==> src/rtl/cnn_fp16_pkg.sv <==
// cnn_fp16_pkg: FP16 constants and element-wise helpers shared by the conv, pool and FC stages.
package cnn_fp16_pkg;
    localparam int DATA_WIDTH = 16;
    typedef logic [DATA_WIDTH-1:0] fp16_t;
    localparam fp16_t FP16_ZERO = 16'h0000;
    localparam fp16_t FP16_PINF = 16'h7C00;
    localparam fp16_t FP16_ONE  = 16'h3C00;

    // Clearing every sign-set pattern also folds -0 and negative NaNs to +0.
    function automatic fp16_t fp16_relu(input fp16_t x);
        return x[DATA_WIDTH-1] ? FP16_ZERO : x;
    endfunction

    // Non-negative halves order like unsigned ints; +NaN sorts above +Inf and so propagates.
    function automatic fp16_t fp16_max_nonneg(input fp16_t a, input fp16_t b);
        return (a > b) ? a : b;
    endfunction
endpackage

==> src/rtl/pool_line_buffer.sv <==
// pool_line_buffer: half-row store of horizontal pair maxima with one write port and async read.
module pool_line_buffer #(
    parameter int DATA_WIDTH = 16,
    parameter int DEPTH      = 14,
    localparam int AW        = (DEPTH > 1) ? $clog2(DEPTH) : 1
) (
    input  logic                  clk,
    input  logic                  we_i,
    input  logic [AW-1:0]         waddr_i,
    input  logic [DATA_WIDTH-1:0] wdata_i,
    input  logic [AW-1:0]         raddr_i,
    output logic [DATA_WIDTH-1:0] rdata_o
);
    logic [DATA_WIDTH-1:0] mem_q [DEPTH];

    always_ff @(posedge clk) begin
        if (we_i) mem_q[waddr_i] <= wdata_i;
    end

    assign rdata_o = mem_q[raddr_i];
endmodule

==> src/rtl/relu_maxpool_stream.sv <==
// relu_maxpool_stream: streaming FP16 ReLU followed by 2x2/stride-2 max-pool over a WxH map.
// Even rows park pair maxima in the line buffer; odd rows combine them and emit one pooled pixel.
module relu_maxpool_stream #(
    parameter int DATA_WIDTH = cnn_fp16_pkg::DATA_WIDTH,
    parameter int W          = 28,
    parameter int H          = 28
) (
    input  logic                  clk,
    input  logic                  reset,
    input  logic [DATA_WIDTH-1:0] in_data,
    input  logic                  in_valid,
    output logic                  in_ready,
    output logic [DATA_WIDTH-1:0] out_data,
    output logic                  out_valid,
    input  logic                  out_ready,
    output logic                  frame_done
);
    import cnn_fp16_pkg::*;

    localparam int CW   = $clog2(W);
    localparam int RW   = $clog2(H);
    localparam int HALF = W / 2;
    localparam int AW   = (HALF > 1) ? $clog2(HALF) : 1;

    if (W < 2 || (W % 2) != 0) begin : g_bad_w
        $error("relu_maxpool_stream: W must be even and >= 2");
    end
    if (H < 2 || (H % 2) != 0) begin : g_bad_h
        $error("relu_maxpool_stream: H must be even and >= 2");
    end
    if (DATA_WIDTH != cnn_fp16_pkg::DATA_WIDTH) begin : g_bad_dw
        $error("relu_maxpool_stream: DATA_WIDTH must match FP16");
    end

    logic [CW-1:0]         col_q, col_d;
    logic [RW-1:0]         row_q, row_d;
    logic [DATA_WIDTH-1:0] pair_q, pair_d;
    logic [DATA_WIDTH-1:0] out_data_q, out_data_d;
    logic                  out_valid_q, out_valid_d;
    logic                  frame_done_q, frame_done_d;

    logic                  acc, last_col, last_row, lb_we, emit;
    logic [AW-1:0]         lb_idx;
    logic [DATA_WIDTH-1:0] relu_px, pair_max, lb_rdata;

    pool_line_buffer #(
        .DATA_WIDTH (DATA_WIDTH),
        .DEPTH      (HALF)
    ) u_line_buf (
        .clk     (clk),
        .we_i    (lb_we),
        .waddr_i (lb_idx),
        .wdata_i (pair_max),
        .raddr_i (lb_idx),
        .rdata_o (lb_rdata)
    );

    always_comb begin
        in_ready     = !out_valid_q || out_ready;
        acc          = in_valid && in_ready;
        last_col     = col_q == CW'(W - 1);
        last_row     = row_q == RW'(H - 1);
        lb_idx       = AW'(col_q >> 1);
        relu_px      = fp16_relu(in_data);
        pair_max     = fp16_max_nonneg(pair_q, relu_px);
        lb_we        = acc && col_q[0] && !row_q[0];
        emit         = acc && col_q[0] && row_q[0];
        col_d        = acc ? (last_col ? '0 : col_q + 1'b1) : col_q;
        row_d        = (acc && last_col) ? (last_row ? '0 : row_q + 1'b1) : row_q;
        pair_d       = (acc && !col_q[0]) ? relu_px : pair_q;
        out_data_d   = emit ? fp16_max_nonneg(lb_rdata, pair_max) : out_data_q;
        out_valid_d  = emit ? 1'b1 : (out_ready ? 1'b0 : out_valid_q);
        frame_done_d = emit ? (last_row && last_col) : (out_ready ? 1'b0 : frame_done_q);
    end

    always_ff @(posedge clk or negedge reset) begin
        if (!reset) begin
            col_q        <= '0;
            row_q        <= '0;
            pair_q       <= '0;
            out_data_q   <= '0;
            out_valid_q  <= 1'b0;
            frame_done_q <= 1'b0;
        end else begin
            col_q        <= col_d;
            row_q        <= row_d;
            pair_q       <= pair_d;
            out_data_q   <= out_data_d;
            out_valid_q  <= out_valid_d;
            frame_done_q <= frame_done_d;
        end
    end

    assign out_data   = out_data_q;
    assign out_valid  = out_valid_q;
    assign frame_done = frame_done_q;
endmodule

==> config.mk <==
export PLATFORM = ihp-sg13g2
export DESIGN_NAME = relu_maxpool_stream
export DESIGN_NICKNAME = d
export VERILOG_FILES = /design/src/rtl/cnn_fp16_pkg.sv /design/src/rtl/pool_line_buffer.sv /design/src/rtl/relu_maxpool_stream.sv
export SDC_FILE = /design/constraint.sdc
export NUM_CORES = 1
export LEC_CHECK = 0
export BUFFER_PORTS_ARGS = -buffer_cell sg13g2_buf_2
export CAP_MARGIN = 5
export CORE_UTILIZATION = 50
export CTS_CLUSTER_DIAMETER = 200
export DETAILED_ROUTE_END_ITERATION = 8
export GPL_TIMING_DRIVEN = 0
export PLACE_DENSITY = 0.73
export SLEW_MARGIN = 20
export SYNTH_ARGS = -nofsm -noshare
export SYNTH_HDL_FRONTEND = slang
export SYNTH_SLANG_ARGS = --single-unit
export TNS_END_PERCENT = 10
==> constraint.sdc <==
create_clock -name clk -period 4.3 [get_ports clk]
set_input_delay 0.43 -clock clk [delete_from_list [all_inputs] [get_ports clk]]
set_output_delay 0.43 -clock clk [all_outputs]
set_load 0.01 [all_outputs]
==> results_dict.tcl, run 1 <==
set metrics [dict create \
    run_status "finished clean" \
    layout_worst_path_cycle_share_pct 94.8 \
    insertedDiodeCount 0 \
    ff2ff_path_depth 21 \
    postSynthRegisterBits 252 \
    chipHeight_um 255 \
    post_route_setup_tns_ps 0 \
    die_width_um 255 \
    hold_start "out_data[1]" \
    row_count 57 \
    hold_violations 0 \
    design.core.area_sq_um 47300 \
    dp_hpwl_um 46500 \
    yosys_most_used_dff "sg13g2_dfrbpq_1" \
    synthDominantAreaCellType "sg13g2_dfrbpq_1" \
    grt_max_degree 9 \
    post_route_cells_drive_above_1_share_pct 7.53 \
    critical_path.max_stage_delay_ps 330 \
    worst_slew_pin_slew_ps 475 \
    r2r-end "out_data[5]" \
    num_io_pins 39 \
    powerDensity_nw_per_um2 406 \
    routedWlPerCell_um 32.9 \
    detailroute.via_count 11700 \
    detailedRoute.firstPassIterationCount 5 \
    timing.setup.critical_path_class "reg -> reg" \
    critical_path.cell_chain "buf_2 > buf_4 > buf_1 > buf_4 > buf_1 > buf_2 > buf_2 > mux4_1 > a22oi_1 > nand2_1 > nand3_1 > a21oi_1 > a221oi_1 > a221oi_1 > nor4_2 > a221oi_1 > buf_4 > buf_16 > buf_1 > mux2_1 > o21ai_1" \
    leakage_nw 1340 \
    max_freq_mhz 245 \
    design.die.area_sq_um 65000 \
    globalRouteOverflowTotal 0 \
    worst_hold_path.num_cells 2 \
    cts.reportedPaths.clkPinSlew_ps 30 \
    drc 0 \
    synth-seq-area-share_pct 51.1 \
    track_usage_pct 11.7 \
    fanout_violations 0 \
    place_congestion 0.477 \
    drt.antenna.violating_nets 0 \
    max_cap_violations 0 \
    vias_per_cell 6.61 \
    cells_after_synth 1373 \
    critical_path_arrival_ps 4240 \
    synthMostInstantiatedCell "sg13g2_nor2_1" \
    timing.critical_path.slowest_stage_cell "sg13g2_buf_1" \
    clock_skew_ps 6.31 \
    setup-violations-final 0 \
    drt-initial-drc-count 1035 \
    avgSynthCellArea_sq_um 17.6 \
    initial_utilization_pct 51.1 \
    number_of_antenna_violations_at_the_first_check_in_global_routing 0 \
    r2r_start "col_q[2]" \
    n_tap_cell 0 \
    max-slew-margin-rel_pct 81.1 \
    worstHoldEndpoint "out_data[1]" \
    cp_data_required_time_ps 4460 \
    power.total_mw 11.6 \
    worst_ir_drop_on_vdd_uv 5060 \
    grt_setup_unrepaired "false" \
    yosysUniqueCellTypes 37 \
    final_nets 1788 \
    maxSlewViolCount 0 \
    synth.top_cells.by_area "sg13g2_dfrbpq_1 51%, sg13g2_a21oi_1 9.2%, sg13g2_nor2_1 7.8%" \
    max-clock-path-buffers 3 \
    hold_path.class "reg -> reg" \
    port_buffers 32 \
    area_overhead_of_the_layout_relative_to_synthesis_pct 17.7 \
    syn-cell-area_sq_um 24200 \
    cp-end-kind "flip-flop" \
    worstSkewPairLatency_ps 290 \
    global_route_wire_length_before_repair_um 85600 \
    cts-buffers-inserted 41 \
    yosys.area.top_type_share_pct 51.1 \
    worst-path-max-fanout 8 \
    synth_warnings 1 \
    start_kind "flip-flop" \
    routed_wl_um 58100 \
    timing.final.crit_period_ps 4080 \
    reg2reg_setup_slack_ps 220 \
    clock_tree_from_tritoncts "built" \
    grt_pass1_vias 11300 \
    cts_htree_levels 3 \
    ys_top_cells_by_count "261 x sg13g2_nor2_1, 252 x sg13g2_dfrbpq_1, 244 x sg13g2_a21oi_1, 93 x sg13g2_buf_1, 72 x sg13g2_nand2_1" \
    tritoncts_num_sinks 252 \
    clock_tree.root_cell "sg13g2_buf_8" \
]
area by class of cell:
class,instances,area [sq um]
Fill cell,2455,18800
Sequential cell,252,12300
Multi-Input combinational cell,950,10300
Clock buffer,41,1660
Tie cell,211,1530
Buffer,143,1350
Timing Repair Buffer,143,1100
Inverter,26,143
Clock inverter,1,10.9
how the worst max path moves through the flow:
| stage | from | to | slack (ps) |
|---|---|---|---|
| final | col_q[2] | out_data[5] | 220 |
| after global routing | col_q[2] | out_data[5] | 80 |
| after CTS | col_q[2] | out_data[5] | 150 |
| after detailed placement | col_q[2] | out_data[5] | 170 |
| after global placement | in_data[15] | out_data[5] | 1300 |
| after floorplan | in_data[15] | out_data[8] | 1680 |
repair_timing:
item | CTS | global route
setup buffers | 0 | 0
endpoints found under the setup margin | 0 | 8
hold buffers | 0 | 0
gates resized for setup | 0 | 1
registers in the layout, indices dropped and copies added (netlist names):
register,count
u_line_buf.mem_q,210
out_data,15
pair_q,15
col_q,5
row_q,5
frame_done,1
out_valid,1
logic make-up (layout without fill, tap and decap cells):
| logic type | Yosys count | after routing | share of synthesized area (%) |
|---|---|---|---|
| xor+xnor | 11 | 11 | 0.660 |
| compound gates | 356 | 356 | 14.2 |
| simple gates | 481 | 481 | 16.3 |
| mux | 102 | 102 | 11.6 |
| buf+inv | 169 | 354 | 6.18 |
| other cells | 2 | 211 | 0.0600 |
| flops | 252 | 252 | 51.1 |
metrics by stage:
| stage | instances | utilization [%] | setup WS [ps] | instance area [sq um] | hold WS [ps] |
|---|---|---|---|---|---|
| 3_3_place_gp | 1614 | 55.0 | 1300 | 26000 | 273 |
| 6_report | 1767 | 60.2 | 224 | 28500 | 284 |
| 4_1_cts | 1767 | 60.2 | 147 | 28500 | 286 |
| 3_5_place_dp | 1725 | 56.7 | 172 | 26800 | 278 |
| 2_1_floorplan | 1582 | - | 1680 | 25700 | 280 |
| 5_1_grt | 1767 | 60.2 | 80.7 | 28500 | 303 |
where the power goes:
part	switching, mW	internal [mW]
combinational	2.50	2.19
sequential	0.345	4.59
clock	0.690	1.24
worst max-delay path, delay by kind of cell (launching register included):
family / cells / cell delay, ps
buffers and inverters: 10 / 2110
AND/OR/NAND/NOR: 3 / 360
multiplexers: 2 / 440
flip-flops: 1 / 170
AO/OA/AOI/OAI: 6 / 850
cells in the final DEF (no fill, tap or decap), types with 7 or more instances in the layout:
| cell type | synthesis | layout |
|---|---|---|
| sg13g2_nor2_1 | 261 | 261 |
| sg13g2_nand4_1 | 11 | 11 |
| sg13g2_buf_1 | 93 | 203 |
| sg13g2_nor2b_1 | 18 | 18 |
| sg13g2_inv_1 | 25 | 25 |
| sg13g2_buf_8 | 5 | 14 |
| sg13g2_xnor2_1 | 9 | 9 |
| sg13g2_nand2_1 | 72 | 72 |
| sg13g2_a22oi_1 | 18 | 18 |
| sg13g2_buf_16 | 2 | 34 |
| sg13g2_buf_2 | 29 | 62 |
| sg13g2_buf_4 | 14 | 14 |
| sg13g2_nor4_1 | 7 | 7 |
| sg13g2_a21o_1 | 17 | 17 |
| sg13g2_and2_1 | 19 | 19 |
| sg13g2_o21ai_1 | 59 | 59 |
| sg13g2_and3_1 | 7 | 7 |
| sg13g2_nand2b_1 | 25 | 25 |
| sg13g2_nand3_1 | 24 | 24 |
| sg13g2_dfrbpq_1 | 252 | 252 |
| sg13g2_a221oi_1 | 17 | 17 |
| sg13g2_mux4_1 | 48 | 48 |
| sg13g2_tiehi | 1 | 210 |
| sg13g2_or2_1 | 11 | 11 |
| sg13g2_a21oi_1 | 244 | 244 |
| sg13g2_mux2_1 | 54 | 54 |
metal layers:
layer	vias to the layer above	global-route usage (%)	routed length [um]	share of wire, %
Metal5	-	0	120	0.21
Metal4	13	1.49	5200	8.9
Metal3	584	17.6	24500	42
Metal2	5488	28.9	28400	49
Metal1	5601	-	-	-
(Power assumes the default switching activity.)
==> run 2: changes to the inputs <==
==> constraint.sdc (replaced) <==
create_clock -name clk -period 4.55 [get_ports clk]
set_input_delay 0.455 -clock clk [delete_from_list [all_inputs] [get_ports clk]]
set_output_delay 0.455 -clock clk [all_outputs]
set_load 0.01 [all_outputs]
==> run 2 against run 1 <==
  * Register-to-register slack gained 80 ps
  * Critical endpoint unchanged
  * Non-clock buffer count is the same
  * Critical path type unchanged
  * Clock-buffer cell count is the same
  * Largest power group unchanged
  * Largest cell class unchanged
  * Critical path depth is the same
==> results_dict.tcl, run 2 (synthesis results as in run 1) <==
set metrics [dict create \
    run_status "finished clean" \
    chipHeight_um 255 \
    final_nets 1788 \
    insertedDiodeCount 0 \
    cts_htree_levels 3 \
    power.total_mw 10.9 \
    worst_hold_slack_ps 284 \
    powerDensity_nw_per_um2 384 \
    timing.final.crit_period_ps 4250 \
    detailroute.wirelength.metal3_um 24400 \
    cts-buffers-inserted 41 \
    largest_register_ffs 210 \
    area_overhead_of_the_layout_relative_to_synthesis_pct 17.7 \
    stdcell_count 1767 \
    routed-wl-metal4_um 5370 \
    row_count 57 \
    start_kind "flip-flop" \
    track_usage_pct 11.7 \
    die_width_um 255 \
    max-slew-margin-rel_pct 81.5 \
    port_buffers 32 \
    critical_path.max_stage_delay_ps 370 \
    critical_path_arrival_ps 4410 \
    n_tap_cell 0 \
    drc 0 \
    clock_tree.root_cell "sg13g2_buf_8" \
    globalRouteOverflowTotal 0 \
    post_cts_resize_count 0 \
    grt_max_degree 9 \
    place_congestion 0.477 \
    dp_hpwl_um 46500 \
    layout_worst_path_cycle_share_pct 93.3 \
    leakage_nw 1340 \
    routed_wl_um 58100 \
    critical_path.cell_chain "buf_2 > buf_4 > buf_1 > buf_4 > buf_1 > buf_2 > buf_1 > mux4_1 > a22oi_1 > nand2_1 > nand3_1 > a21oi_1 > a221oi_1 > a221oi_1 > nor4_2 > a221oi_1 > buf_4 > buf_16 > buf_1 > mux2_1 > o21ai_1" \
    clock_skew_ps 6.31 \
    grt_pass1_vias 11300 \
    final_cell_mix "261 x sg13g2_nor2_1, 252 x sg13g2_dfrbpq_1, 244 x sg13g2_a21oi_1" \
    cp_data_required_time_ps 4710 \
    wirelength_metal2_um 28200 \
    filler_cell_count 2453 \
    clock_tree_from_tritoncts "built" \
    drt-initial-drc-count 1034 \
    timing.setup.critical_path_class "reg -> reg" \
    max-clock-path-buffers 3 \
    initial_utilization_pct 51.1 \
    timing.critical_path.slowest_stage_cell "sg13g2_buf_1" \
    worst_slew_pin_slew_ps 464 \
    maxSlewViolCount 0 \
    detailroute.via_count 11700 \
    number_of_antenna_violations_at_the_first_check_in_global_routing 0 \
    tritoncts_num_sinks 252 \
    place.detailed.instances 1725 \
    cp-end-kind "flip-flop" \
    vias_per_cell 6.62 \
    fanout_violations 0 \
    design.die.area_sq_um 65000 \
    routedWlPerCell_um 32.9 \
    registers.top_by_ff_count "u_line_buf.mem_q" \
    setup-violations-final 0 \
    hold_path.class "reg -> reg" \
    mostFrequentLayoutCell "sg13g2_nor2_1" \
    cp_common_cell "sg13g2_buf_1" \
    worst_ir_drop_on_vdd_uv 4790 \
    grt_setup_unrepaired "false" \
    max_cap_violations 0 \
    post_route_cells_drive_above_1_share_pct 7.47 \
    worstSkewPairLatency_ps 290 \
    hold_violations 0 \
    global_route_wire_length_before_repair_um 85600 \
    num_io_pins 39 \
    ctsHoldBuffers 0 \
    detailedRoute.firstPassIterationCount 5 \
    max_freq_mhz 235 \
    post_route_setup_tns_ps 0 \
    post-cts-setup-buffer-count 0 \
    design.core.area_sq_um 47300 \
    worst-path-max-fanout 8 \
    drt.antenna.violating_nets 0 \
    cts.reportedPaths.clkPinSlew_ps 30 \
]
## run 2: area by class of cell
type	instances	area (sq um)	share of cell area, %
sequential	252	12300	43.4
multi-input combinational	950	10300	36.3
clock buffer	41	1660	5.85
tie	211	1530	5.38
buffer	143	1350	4.74
timing repair buffer	143	1100	3.85
inverter	26	143	0.504
clock inverter	1	10.9	0.0382
## run 2: metrics by stage
stage	setup WS [ps]	area (sq um)	util, %
after floorplan	1900	25700	-
after global placement	1520	26000	55.0
after detailed placement	422	26800	56.7
after CTS	397	28500	60.2
after global routing	172	28500	60.2
final	303	28500	60.2
## run 2: worst paths after layout
path                       slack (ps)          end  cells past startpoint         from
max reg2reg                       300  out_data[5]                     21     col_q[2]
min                               280  out_data[1]                      2  out_data[1]
min reg2reg                       280  out_data[1]                      2  out_data[1]
max in group asynchronous        3090  out_data[0]                      5        reset
min in group asynchronous         580    pair_q[7]                      2        reset
max                               300  out_data[5]                     21     col_q[2]
## run 2: worst max-delay path: cells and delay by family (launching register included)
kind / cells / cell delay, ps
compound gates: 6 / 850
flops: 1 / 170
mux: 2 / 470
simple gates: 3 / 360
buf+inv: 10 / 2240
## run 2: where the power goes
group | switching (mW) | total (mW) | internal (mW)
sequential | 0.327 | 4.66 | 4.34
combinational | 2.37 | 4.43 | 2.07
clock | 0.652 | 1.82 | 1.17
## run 2: layer usage
metal   GRT usage [%]  part of all wire (%)
Metal5              0                  0.23
Metal4           1.49                   9.2
Metal3           17.6                    42
Metal2           28.9                    48
==> run 3: changes to the inputs <==
--- a/config.mk
+++ b/config.mk
@@ -5,12 +5,14 @@
 export SDC_FILE = /design/constraint.sdc
 export NUM_CORES = 1
 export LEC_CHECK = 0
+export ABC_AREA = 1
 export BUFFER_PORTS_ARGS = -buffer_cell sg13g2_buf_2
 export CAP_MARGIN = 5
 export CORE_UTILIZATION = 50
 export CTS_CLUSTER_DIAMETER = 200
 export DETAILED_ROUTE_END_ITERATION = 8
 export GPL_TIMING_DRIVEN = 0
+export HOLD_SLACK_MARGIN = 0.12
 export PLACE_DENSITY = 0.73
 export SLEW_MARGIN = 20
 export SYNTH_ARGS = -nofsm -noshare
==> run 3 against run 2 <==
  * Maximum frequency increased by 11%
  * Sequential share of layout area rose by 3.7 points
  * Wire length decreased by 14%
  * Die area shrank 8.0%
  * Total power fell by 16%
  * Synthesized area is 9.2% lower
  * Combinational power fell by 34%
  * Global-route usage is 0.54 points lower
  * Clock skew shrank 1.5 ps
  * Largest power group unchanged
  * Highest routed layer unchanged
==> results_dict.tcl, run 3 <==
set metrics [dict create \
    worst_ir_drop_on_vdd_uv 7580 \
    cts.reportedPaths.clkPinSlew_ps 30 \
    clock_tree_from_tritoncts "built" \
    fanout_violations 0 \
    hold_violations 0 \
    timing.setup.critical_path_class "in -> reg" \
    avgSynthCellArea_sq_um 15.9 \
    main_combinational_cell_family_by_area_after_synthesis "simple AND/OR/NAND/NOR gates" \
    worst_slew_pin_slew_ps 441 \
    largest_register_ffs 210 \
    globalRouteOverflowTotal 0 \
    drt.antenna.violating_nets 0 \
    worstSkewPairLatency_ps 290 \
    final_nets 1795 \
    chipHeight_um 245 \
    critical_path_arrival_ps 3990 \
    track_usage_pct 11.1 \
    num_io_pins 39 \
    syn-cell-area_sq_um 21900 \
    number_of_antenna_violations_at_the_first_check_in_global_routing 0 \
    cell_internal_pwr_mw 6.32 \
    synthDominantAreaCellType "sg13g2_dfrbpq_1" \
    power_frac_clock_pct 19.7 \
    timing.critical_path.slowest_stage_cell "sg13g2_buf_1" \
    drt-initial-drc-count 643 \
    dp_hpwl_um 39700 \
    post_route_setup_tns_ps 0 \
    layout_worst_path_cycle_share_pct 84.0 \
    switchingPower_mw 2.91 \
    synth_compound_gate_area_share_pct 17.9 \
    tritoncts_num_sinks 252 \
    post_route_cells_drive_above_1_share_pct 7.78 \
    grt_setup_unrepaired "false" \
    clock_skew_ps 4.83 \
    clock_tree.root_cell "sg13g2_buf_8" \
    drc 0 \
    synth.top_cells.by_area "sg13g2_dfrbpq_1 56%, sg13g2_a21oi_1 10%, sg13g2_nor2_1 7.6%" \
    cts-buffers-inserted 41 \
    maxSlewViolCount 0 \
    grt_pass1_vias 10800 \
    final_cell_mix "252 x sg13g2_dfrbpq_1, 250 x sg13g2_a21oi_1, 231 x sg13g2_nor2_1" \
    registers.top_by_ff_count "u_line_buf.mem_q" \
    powerDensity_nw_per_um2 352 \
    power.share.combinational_pct 31.7 \
    critical_path.max_stage_delay_ps 230 \
    routed_wl_um 49800 \
    worst-path-max-fanout 8 \
    timing.final.crit_period_ps 3820 \
    synth-seq-area-share_pct 56.3 \
    insertedDiodeCount 0 \
    post_cts_resize_count 0 \
    detailedRoute.firstPassIterationCount 4 \
    post-cts-setup-buffer-count 0 \
    run_status "finished clean" \
    global_route_wire_length_before_repair_um 76300 \
    detailroute.via_count 10600 \
    p_sw_share_pct 31.5 \
    multiplexer_share_of_the_synthesized_area_pct 0.0827 \
    setup-violations-final 0 \
    postSynthRegisterBits 252 \
    cp_common_cell "sg13g2_buf_1" \
    max_cap_violations 0 \
    port_buffers 36 \
    design.die.area_sq_um 59800 \
    grt_max_degree 9 \
    finalCoreUtilization_pct 60.4 \
    leakage_nw 1220 \
    ctsHoldBuffers 0 \
    hold_path.class "reg -> reg" \
    cts_htree_levels 3 \
    yosys.area.top_type_share_pct 56.3 \
    yosys_most_used_dff "sg13g2_dfrbpq_1" \
    routedWlPerCell_um 28.1 \
    cp-end-kind "flip-flop" \
    synth_warnings 1 \
    filler_cell_count 2269 \
    cp_data_required_time_ps 4720 \
    max-clock-path-buffers 3 \
    initial_utilization_pct 50.6 \
    pwr-share-seq_pct 48.5 \
    mostFrequentLayoutCell "sg13g2_dfrbpq_1" \
    design.core.area_sq_um 43400 \
    n_tap_cell 0 \
    die_width_um 245 \
    synth_xor_xnor_area_share_pct 0.397 \
    ys_top_cells_by_count "252 x sg13g2_dfrbpq_1, 250 x sg13g2_a21oi_1, 231 x sg13g2_nor2_1, 188 x sg13g2_nand2_1, 97 x sg13g2_a22oi_1" \
    max_freq_mhz 262 \
    start_kind "input pin" \
    place_congestion 0.457 \
    cells_after_synth 1383 \
    synthMostInstantiatedCell "sg13g2_dfrbpq_1" \
    vias_per_cell 6.00 \
    max-slew-margin-rel_pct 82.4 \
    synth-simple-area-share_pct 19.5 \
    area_overhead_of_the_layout_relative_to_synthesis_pct 19.5 \
    row_count 55 \
    yosysUniqueCellTypes 32 \
]
run 3: cell types whose count changed in the layout (fill, tap and decap cells not counted), sizes merged, moves of 16 or more:
cell and change:
nand2 +142, mux2 -53, and2 -16, mux4 -48, a21o -17, buf -49
inv +42, nand2b -19, a221oi -17, nor2 -26, nand3 +23, a22oi +79
run 3: area by class of cell:
class | instances | area, sq um | share of cell area [%]
Inverter | 68 | 403 | 1.54
Sequential cell | 252 | 12300 | 47.1
Clock buffer | 41 | 1660 | 6.35
Multi-Input combinational cell | 964 | 8310 | 31.7
Buffer | 97 | 873 | 3.33
Timing Repair Buffer | 140 | 1080 | 4.12
Tie cell | 211 | 1530 | 5.84
Clock inverter | 1 | 10.9 | 0.0415
run 3: kinds of logic after synthesis:
group	count (synthesis)
flip-flops	252
AND/OR/NAND/NOR	543
XOR/XNOR	6
other	2
multiplexers	1
buffers and inverters	165
AO/OA/AOI/OAI	414
run 3: final timing paths:
path	startpoint	to	slack, ps	cells past startpoint
max	in_data[15]	out_data[9]	730	31
min	row_q[1]	row_q[1]	280	2
max reg2reg	col_q[1]	out_data[9]	900	23
min reg2reg	row_q[1]	row_q[1]	280	2
max in group asynchronous	reset	frame_done	3310	5
min in group asynchronous	reset	pair_q[6]	500	2
run 3: routing by layer:
metal   track usage [%]  wire, um  up-vias
Metal1                -         -     5468
Metal2             26.1     24700     4903
Metal3             18.6     23000      267
Metal4            0.424      2090        2
Metal5                0        16        -
run 3: stage by stage:
stage | hold slack [ps] | setup slack, ps | instances | power, mW | cell area [sq um]
global placement | 271 | 1700 | 1628 | 7.10 | 23800
global route | 300 | 361 | 1774 | 9.69 | 26200
floorplan | 261 | 2120 | 1592 | 6.28 | 23500
CTS | 286 | 744 | 1774 | 9.19 | 26200
finish | 284 | 730 | 1774 | 9.22 | 26200
detailed placement | 276 | 439 | 1732 | 7.38 | 24500
run 3: power by group through the flow:
stage               logic (mW)  clock network, mW  registers [mW]
floorplan                 1.87                  0            4.42
global route              3.25               1.90            4.53
CTS                       2.90               1.82            4.47
detailed placement        2.88                  0            4.49
finish                    2.93               1.82            4.48
global placement          2.64                  0            4.46
run 3: critical path: cells and delay by family:
kind,cells,cell delay [ps]
buffers and inverters,13,1710
xor gates and xnor gates,1,160
AOI/OAI and AO/OA,2,170
and+or+nand+nor,15,1470
